**src/rtl/nibble_serial_adder.sv**
```systemverilog
// Multi-cycle WIDTH-bit adder controller driving an external 4-bit ripple adder one nibble per cycle.
// Optional subtract mode is enabled by defining NIBBLE_SERIAL_ADDER_SUB_EN (adds the in_sub_i port).
module nibble_serial_adder #(
  parameter int WIDTH = 16
) (
  input  logic             clk_i,
  input  logic             rst_i,
  input  logic             in_valid_i,
  output logic             in_ready_o,
  input  logic [WIDTH-1:0] in_a_i,
  input  logic [WIDTH-1:0] in_b_i,
  input  logic             in_cin_i,
`ifdef NIBBLE_SERIAL_ADDER_SUB_EN
  input  logic             in_sub_i,
`endif
  output logic [3:0]       add_a_o,
  output logic [3:0]       add_b_o,
  output logic             add_cin_o,
  input  logic [3:0]       add_sum_i,
  input  logic             add_cout_i,
  output logic             out_valid_o,
  input  logic             out_ready_i,
  output logic [WIDTH-1:0] out_sum_o,
  output logic             out_cout_o,
  output logic             busy_o
);

  localparam int NIB   = WIDTH / 4;
  localparam int IDX_W = (NIB > 1) ? $clog2(NIB) : 1;
  localparam logic [IDX_W-1:0] LAST_IDX = IDX_W'(NIB - 1);

  typedef enum logic [1:0] {
    IDLE = 2'd0,
    RUN  = 2'd1,
    DONE = 2'd2
  } state_t;

  state_t           state_q;
  logic [IDX_W-1:0] idx_q;
  logic             carry_q;
  logic [WIDTH-1:0] a_q;
  logic [WIDTH-1:0] b_q;
  logic [WIDTH-1:0] result_q;

  logic             accept;
  logic             load_sub;
  logic [WIDTH-1:0] b_load_d;
  logic             carry_load_d;

`ifdef NIBBLE_SERIAL_ADDER_SUB_EN
  assign load_sub = in_sub_i;
`else
  assign load_sub = 1'b0;
`endif

  // Subtraction is A + ~B + 1, so the inverted operand and forced carry are loaded up front.
  assign b_load_d     = in_b_i ^ {WIDTH{load_sub}};
  assign carry_load_d = in_cin_i | load_sub;
  assign accept       = (state_q == IDLE) && in_valid_i;

  always_ff @(posedge clk_i or posedge rst_i) begin
    if (rst_i) begin
      state_q <= IDLE;
      idx_q   <= '0;
      carry_q <= 1'b0;
    end else begin
      case (state_q)
        IDLE: begin
          if (accept) begin
            state_q <= RUN;
            idx_q   <= '0;
            carry_q <= carry_load_d;
          end
        end
        RUN: begin
          carry_q <= add_cout_i;
          idx_q   <= idx_q + 1'b1;
          if (idx_q == LAST_IDX) begin
            state_q <= DONE;
          end
        end
        DONE: begin
          if (out_ready_i) begin
            state_q <= IDLE;
          end
        end
        default: state_q <= IDLE;
      endcase
    end
  end

  // Operand and result shift registers carry no reset; every output view of them is state-gated.
  always_ff @(posedge clk_i) begin
    if (accept) begin
      a_q <= in_a_i;
      b_q <= b_load_d;
    end else if (state_q == RUN) begin
      a_q      <= a_q >> 4;
      b_q      <= b_q >> 4;
      result_q <= {add_sum_i, result_q[WIDTH-1:4]};
    end
  end

  assign in_ready_o  = (state_q == IDLE) && !rst_i;
  assign busy_o      = (state_q == RUN) || (state_q == DONE);
  assign add_a_o     = (state_q == RUN) ? a_q[3:0] : 4'd0;
  assign add_b_o     = (state_q == RUN) ? b_q[3:0] : 4'd0;
  assign add_cin_o   = (state_q == RUN) ? carry_q : 1'b0;
  assign out_valid_o = (state_q == DONE);
  assign out_sum_o   = (state_q == DONE) ? result_q : '0;
  assign out_cout_o  = (state_q == DONE) ? carry_q : 1'b0;

endmodule

```
**config.mk**
```make
export PLATFORM = asap7
export DESIGN_NAME = nibble_serial_adder
export DESIGN_NICKNAME = d
export VERILOG_FILES = /design/src/rtl/nibble_serial_adder.sv
export SDC_FILE = /design/constraint.sdc
export NUM_CORES = 1
export LEC_CHECK = 0
export BUFFER_PORTS_ARGS = -buffer_cell BUFx2_ASAP7_75t_R
export CAP_MARGIN = 20
export CORE_UTILIZATION = 59
export CORNER = WC
export DETAILED_ROUTE_END_ITERATION = 16
export GPL_TIMING_DRIVEN = 0
export MAX_ROUTING_LAYER = M5
export PLACE_DENSITY = 0.87
export RECOVER_POWER = 100
export SLEW_MARGIN = 20
export SYNTH_ARGS = -nofsm -noshare
export SYNTH_HDL_FRONTEND = slang
export SYNTH_SLANG_ARGS = --single-unit
```
**constraint.sdc**
```tcl
# times in ps, capacitances in fF
create_clock -name clk_i -period 820 [get_ports clk_i]
set_clock_uncertainty 20 [all_clocks]
set_input_delay 164 -clock clk_i [delete_from_list [all_inputs] [get_ports clk_i]]
set_output_delay 164 -clock clk_i [all_outputs]
set_load 1 [all_outputs]
```
==> run metrics, run 1 <==
CP max-delay cell DFFASRHQNx1; Setup violations, final 0; Post-Synthesis Cells 280; Max transition margin 62.3%; Die Width 10.1 µm; Hold Crit Class in -> reg; DRC 0; Port Buffer Count 70; Root Buffer BUFx2; CP Capture Type output pin; total number of vias 2,895; grt ovf 0; CTS tree done; Hold Crit Start out_ready_i; M3 WL post-DR 368 µm; Sink Count 53; crit-path max FO 10; Initial DRT Pass Iterations 4; outcome completed; Initial DRC Count 65; setup TNS 0 ps; GP Congestion 0.570; Crit path largest cell delay 136 ps; antenna diode count 0; total I/O pin count 71; Max Fclk 1460 MHz; Bufs on Longest Clock Path 2; Req. time, crit path 636 ps; placement row count 29; Fin Hold WS 55.1 ps; MaxCap Viol Count 0; CP startpoint state_q[1]; Seq/Total Area, Yosys 41.4%; die area 101 µm²; Period minus WS final 687 ps; Pleak 0.502 µW; Critical Path Most Common Cell BUFx2; Layout area overhead 19.2%; CTS resizes 0; CTS buffer count 5; antenna-violating nets left 0; worst-path cell chain INVx3 -> BUFx2 -> NAND2x1 -> BUFx2 -> NOR2x1 -> BUFx2; All-Layer GR Usage 12.6%; Worst-Margin Slew 121 ps; crit path DAT 503 ps; RSZ-0062 raised after global routing no; Routed WL 780 µm; core area 62.6 µm²; synthesized flop and latch total 53; power per cell area 7090 nW/µm²; max-slew violations 0; maximum vdd drop 2060 µV; DR WL/cell 1.86 µm; Post-CTS Setup Inserts 0; # nets final 403; share of layout cells above drive strength 1 32.0%; CTS Hold Bufs 0; Chip Height 10.1 µm; WS Path Type reg -> out; synthesized area per cell 0.137 µm²; crit path launch type flop; Via density 6.89; synth warn 1; M4 WL 76 µm; first-pass GRT wire length 1250 µm; Skew-Pair Late Insertion Delay 87 ps; Synth cell types 30; Initial Util 61.4%; pin count of the biggest net entering global routing 17; vias in the first global route 2,783; Post-DP HPWL 599 µm; reg-to-reg critical path startpoint state_q[0]; final hold violation count 0; Clk pin slew, worst setup/hold paths 69 ps; Tcrit/Tclk final 83.8%; DRT M2 WL 286 µm; Post-Syn Area 38.4 µm²; CTS H-tree depth 2
-- placed cells by master (no fill, tap or decap) --
master       instances
AOI21x1             12
TIEHIx1              5
DFFASRHQNx1          5
BUFx6f               1
NAND2x1              3
BUFx2               99
AND3x1              41
BUFx4f               1
OR2x2                1
OAI22x1              1
BUFx3                2
BUFx24               1
INVx1               42
AOI211x1            16
AO22x2               1
AO221x1              1
AO211x2              1
AO32x1              20
AND2x2               3
INVx3                3
OA21x2               2
NOR2x1              20
AO22x1               9
DFFHQNx1            48
AND4x1               9
AO21x1               6
AOI221x1             8
BUFx12f              1
-- worst paths after layout --
kind | slack [ps] | depth (start not counted) | end
min in group asynchronous | 56 | 2 | idx_q[1]
hold reg to reg | 60 | 1 | result_q[3]
max in group asynchronous | 691 | 2 | state_q[0]
setup / recovery | 133 | 6 | out_sum_o[10]
setup reg to reg | 435 | 4 | result_q[10]
hold / removal | 55 | 2 | state_q[1]
-- synthesized netlist by cell type (all sizes together) --
cell type	count	area share, %
AND2	3	0.99
OA21	2	0.53
AO221	1	0.38
AOI221	8	4.2
AO211	1	0.61
AO22	10	3.6
OR2	1	0.23
AO32	20	6.1
TIEHI	1	0.11
NAND2	3	0.83
INV	44	5.2
AOI21	12	3.6
DFFASRHQN	5	4.9
AO21	6	1.4
AND3	41	9.3
OAI22	1	0.38
AOI211	16	7.3
AND4	9	2.4
BUF	28	6.9
NOR2	20	4.6
DFFHQN	48	36
-- state kept, by name, indices dropped and copies added (netlist names) --
signal    count
a_q          16
b_q          16
carry_q       1
idx_q         2
result_q     16
state_q       2
-- critical path: cells and delay by family, from the launching register on --
kind	cells	cell delay, ps
buffers and inverters	4	187
DFF	1	136
and+or+nand+nor	2	91
-- final cells by class --
cell class,instances,area (µm²)
tap,58,1.69
fill,342,16.8
clock buffer,7,0.919
clock inverter,1,0.0729
buffer,28,2.33
sequential,53,15.9
inverter,44,1.98
tie,5,0.219
timing repair buffer,70,5.10
multi-input combinational,154,17.6
-- logic make-up (layout without fill, tap and decap cells) --
kind of cell,after synthesis,in the layout,synth area share (%)
AOI/OAI and AO/OA,77,77,28.1
DFF,53,53,41.4
buffers and inverters,72,150,12.1
and+or+nand+nor,77,77,18.3
other,1,5,0.114
-- power by group --
part	total (µW)	switching (µW)	leakage, µW	internal [µW]
clock network	35.6	18.9	0.0176	16.7
registers	141	24.6	0.159	116
logic	148	79.3	0.326	68.9
-- layer usage --
| layer | track usage [%] | vias to the layer above | part of all wire [%] |
|---|---|---|---|
| M7 | - | - | 0 |
| M6 | - | 0 | 0 |
| M5 | 4.18 | 0 | 6.3 |
| M4 | 2.35 | 54 | 9.7 |
| M3 | 19.0 | 195 | 47 |
| M2 | 21.6 | 1501 | 37 |
| M1 | - | 1145 | - |
-- metrics by stage --
stage	utilization [%]	std cells	setup slack [ps]	area [µm²]	total power, µW
3_5_place_dp	72.6	412	300	45.4	297
3_3_place_gp	72.6	412	300	45.4	295
4_1_cts	74.1	420	190	46.4	331
6_report	73.2	420	133	45.8	325
2_1_floorplan	-	284	360	38.6	265
5_1_grt	73.2	420	108	45.8	337
Note: power is estimated with default switching activity, not from simulation.
==> run 2, diff against run 1 <==
--- a/config.mk
+++ b/config.mk
@@ -7,12 +7,12 @@
 export LEC_CHECK = 0
 export BUFFER_PORTS_ARGS = -buffer_cell BUFx2_ASAP7_75t_R
 export CAP_MARGIN = 20
-export CORE_UTILIZATION = 59
+export CORE_UTILIZATION = 49
 export CORNER = WC
 export DETAILED_ROUTE_END_ITERATION = 16
 export GPL_TIMING_DRIVEN = 0
 export MAX_ROUTING_LAYER = M5
-export PLACE_DENSITY = 0.87
+export PLACE_DENSITY = 0.77
 export RECOVER_POWER = 100
 export SLEW_MARGIN = 20
 export SYNTH_ARGS = -nofsm -noshare
==> constraint.sdc (replaced) <==
# times in ps, capacitances in fF
create_clock -name clk_i -period 590 [get_ports clk_i]
set_clock_uncertainty 20 [all_clocks]
set_input_delay 118 -clock clk_i [delete_from_list [all_inputs] [get_ports clk_i]]
set_output_delay 118 -clock clk_i [all_outputs]
set_load 1 [all_outputs]
==> run 2 against run 1 <==
Compared with the run above: first-iteration DRC count up 35%; total power is 39% higher; critical path depth stayed put; global-route usage fell by 1.8 points; cell area grew 1.9%; clock-buffer cell count decreased by 1; core utilization decreased by 12 points; critical endpoint is now out_sum_o[4]; largest power group unchanged; routed wire length increased by 2.2%; sequential cell count did not move; final cell count rose by 1.4%.
==> run metrics, run 2 (synthesis results as in run 1) <==
CTS buffer count 5; DR WL/cell 1.87 µm; commonest non-fill, non-tap cell in the layout BUFx2; WS Path Type reg -> out; first-pass GRT wire length 1300 µm; die area 118 µm²; Chip Height 10.9 µm; CTS Hold Bufs 0; DRC 0; setup TNS 0 ps; CP Capture Type output pin; vias in the first global route 2,825; Post-DP HPWL 607 µm; Root Buffer BUFx2; Fillers 434; Hold Crit Class in -> async; Period minus WS final 580 ps; Largest regs a_q (16), b_q (16), result_q (16); area of the multi-input gates 17.9 µm²; crit path DAT 442 ps; Max transition margin 61.0%; max-slew violations 0; pin count of the biggest net entering global routing 18; Crit path largest cell delay 151 ps; crit path launch type flop; Skew-Pair Late Insertion Delay 89 ps; maximum vdd drop 2660 µV; # nets final 403; CTS tree done; Port Buffer Count 70; Tcrit/Tclk final 98.2%; Reg2Reg Setup Slack 216 ps; total I/O pin count 71; Critical Path Most Common Cell BUFx6f; Initial DRC Count 88; reg-to-reg critical path startpoint state_q[1]; worst-path cell chain INVx3 -> BUFx6f -> NAND2x2 -> BUFx6f -> NOR2x1 -> BUFx2; antenna-violating nets left 0; Sink Count 53; Pleak 0.523 µW; Req. time, crit path 452 ps; share of layout cells above drive strength 1 33.7%; All-Layer GR Usage 10.8%; Max Fclk 1730 MHz; grt ovf 0; CP max-delay cell DFFASRHQNx1; power per cell area 9700 nW/µm²; Worst-Margin Slew 125 ps; Reg2Reg Depth 4; Via density 6.80; core area 76.0 µm²; antenna diode count 0; Die Width 10.9 µm; placement row count 32; Layout area overhead 21.5%; GP Congestion 0.559; Setup violations, final 0; outcome completed; M4 WL 58 µm; total number of vias 2,898; final hold violation count 0; Initial Util 50.5%; M3 WL post-DR 395 µm; crit-path max FO 10; RSZ-0062 raised after global routing yes; Register Area 15.9 µm²; Initial DRT Pass Iterations 3; Final Core Density 61.4%; Clk pin slew, worst setup/hold paths 78 ps; Critical R2R Capture b_q[2]; DRT M2 WL 296 µm; MaxCap Viol Count 0; Bufs on Longest Clock Path 2; Routed WL 797 µm; CTS H-tree depth 2; most frequent cells in the layout BUFx2 (83), DFFHQNx1 (48), INVx1 (41), AND3x1 (41)
run 2: per-layer routing:
metal	part of all wire, %	vias up	track usage [%]
M5	5.8	0	3.58
M7	0	-	-
M3	50	164	16.9
M2	37	1531	18.2
M6	0	0	-
M1	-	1145	-
M4	7.3	58	1.84
run 2: power breakdown:
group / switching [µW] / internal [µW] / total, µW
combinational: 112 / 102 / 214
clock: 27.9 / 14.3 / 42.3
sequential: 34.6 / 162 / 196
total: 174 / 278 / 453
run 2: timing repair:
| action | in CTS | in global routing |
|---|---|---|
| setup buffers | 0 | 0 |
| gates resized for setup | 0 | 8 |
| endpoints found under the setup margin | 0 | 8 |
run 2: through the flow:
step           instances  cell area [µm²]  hold slack (ps)  power (µW)  setup slack, ps
2_1_floorplan        284             38.6             59.2         368              176
5_1_grt              426             46.7           0.0696         470            -7.54
3_3_place_gp         418             45.6             61.1         410              113
3_5_place_dp         418             45.6             61.7         413              114
4_1_cts              426             46.5             2.27         452           0.0950
6_report             426             46.7             4.69         453             10.4
run 2: area by class of cell:
class                           count  area share, %
Sequential cell                    53           34.0
Clock inverter                      2          0.843
Buffer                             28           5.71
Multi-Input combinational cell    154           38.3
Tap cell                           64           4.00
Tie cell                            5          0.468
Timing Repair Buffer               70           11.1
Inverter                           44           4.28
Clock buffer                        6           1.22
run 2: worst max-delay path, delay by kind of cell, from the launching register on:
kind | cells | cell delay, ps
flip-flops | 1 | 151
buffers and inverters | 4 | 145
AND/OR/NAND/NOR | 2 | 55
run 2: worst max-delay path by stage:
stage	from	endpoint	slack, ps	cells after the start
after floorplan	state_q[1]	add_a_o[0]	176	3
after global placement	state_q[1]	add_a_o[3]	113	4
after detailed placement	state_q[1]	add_a_o[3]	114	4
after CTS	state_q[1]	add_a_o[3]	0.09	4
after global routing	state_q[1]	out_sum_o[4]	-8	6
final	state_q[1]	out_sum_o[4]	10	6
==> run 3, diff against run 2 <==
--- a/config.mk
+++ b/config.mk
@@ -12,7 +12,7 @@
 export DETAILED_ROUTE_END_ITERATION = 16
 export GPL_TIMING_DRIVEN = 0
 export MAX_ROUTING_LAYER = M5
-export PLACE_DENSITY = 0.77
+export PLACE_DENSITY = 0.8
 export RECOVER_POWER = 100
 export SLEW_MARGIN = 20
 export SYNTH_ARGS = -nofsm -noshare
==> run 3 against run 2 <==
Compared with the run above: core utilization fell by 0.19 points; sequential cell count unchanged; hold slack improved by 3.7 ps; routed wire length fell by 0.63%; register-to-register slack about the same; die area did not move; via count shrank 0.66%.
==> run metrics, run 3 (synthesis results as in run 1) <==
outcome completed; final hold violation count 0; worst-path cell chain INVx3 -> BUFx6f -> NAND2x2 -> BUFx6f -> NOR2x1 -> BUFx2; Routed WL 792 µm; CTS tree done; Max Fclk 1730 MHz; Worst-Margin Slew 126 ps; Setup violations, final 0; Sink Count 53; Req. time, crit path 452 ps; Top delay family on crit path flip-flops; Fillers 414; MaxCap Viol Count 0; Chip Height 10.9 µm; Final Cell Area 46.6 µm²; Die Width 10.9 µm; GP Congestion 0.591; max-slew violations 0; Final Power 454 µW; M4 WL 56 µm; Largest regs a_q (16), b_q (16), result_q (16); Initial Util 50.5%; DRC 0; share of layout cells above drive strength 1 33.9%; crit path DAT 441 ps; core area 76.0 µm²; DR WL/cell 1.85 µm; Pleak 0.523 µW; Via density 6.74; CP Capture Type output pin; CP max-delay cell DFFASRHQNx1; # nets final 404; All-Layer GR Usage 10.5%; M3 WL post-DR 387 µm; Port Buffer Count 70; Tcrit/Tclk final 98.2%; crit path buf inv count 4; antenna diode count 0; Initial DRT Pass Iterations 2; vias in the first global route 2,757; Initial DRC Count 80; area post-placement 45.6 µm²; Hold Crit Class in -> reg; Skew-Pair Late Insertion Delay 90 ps; die area 118 µm²; Final Non-Filler Cells 427; Crit path largest cell delay 151 ps; crit path launch type flop; Layout area overhead 21.1%; commonest non-fill, non-tap cell in the layout BUFx2; pin count of the biggest net entering global routing 17; total number of vias 2,879; CTS buffer count 5; most frequent cells in the layout BUFx2 (86), DFFHQNx1 (48), INVx1 (41), AND3x1 (41); antenna-violating nets left 0; RSZ-0062 raised after global routing yes; power per cell area 9750 nW/µm²; Final Core Density 61.2%; dpl cells 418; CTS H-tree depth 2; Clk pin slew, worst setup/hold paths 71 ps; total I/O pin count 71; Post-DP HPWL 603 µm; DRT M2 WL 296 µm; Period minus WS final 579 ps; crit-path max FO 10; maximum vdd drop 2580 µV; setup TNS 0 ps; Bufs on Longest Clock Path 2; Max transition margin 60.6%; first-pass GRT wire length 1260 µm; grt ovf 0; placement row count 32; Root Buffer BUFx2; Critical Path Most Common Cell BUFx6f; WS Path Type reg -> out
==> run 3: layer usage <==
metal | vias up | global-route usage [%] | share of wire (%)
M7 | - | - | 0
M5 | 0 | 3.85 | 6.3
M4 | 54 | 2.04 | 7.1
M3 | 166 | 16.3 | 49
M6 | 0 | - | 0
M1 | 1147 | - | -
M2 | 1512 | 17.2 | 37
==> run 3: stage by stage <==
stage | hold WS (ps) | setup slack [ps]
after CTS | 8.77 | 4.99
after global placement | 61.1 | 117
after floorplan | 59.2 | 176
after global routing | 3.00 | -9.98
after detailed placement | 61.7 | 114
final | 8.40 | 10.7
==> run 3: path summary, 6_finish.rpt <==
path | from | endpoint | slack, ps | depth (start not counted)
setup / recovery | state_q[1] | out_sum_o[10] | 11 | 6
hold / removal | out_ready_i | state_q[1] | 8 | 2
setup reg to reg | state_q[1] | b_q[2] | 217 | 4
hold reg to reg | b_q[15] | b_q[11] | 54 | 1
max in group asynchronous | rst_i | state_q[1] | 508 | 2
min in group asynchronous | rst_i | idx_q[1] | 9 | 2
==> run 3: area by class of cell <==
class	count	area (µm²)	share of cell area (%)
sequential	53	15.9	34.1
clock inverter	1	0.117	0.251
timing repair buffer	71	5.26	11.3
clock buffer	7	0.642	1.38
multi-input combinational	154	17.9	38.4
inverter	44	2.00	4.29
buffer	28	2.67	5.73
tie	5	0.219	0.470
tap	64	1.87	4.01
==> run 3: power breakdown <==
part	total (µW)	internal [µW]	switching, µW
registers	197	162	34.8
clock network	42.2	14.9	27.3
logic	215	103	112
==> run 3: repair_timing <==
item	CTS	global route
setup endpoints to repair	0	8
hold buffers	0	0
endpoints found under the hold margin	0	0
gates resized for setup	0	7
setup buffers	0	1
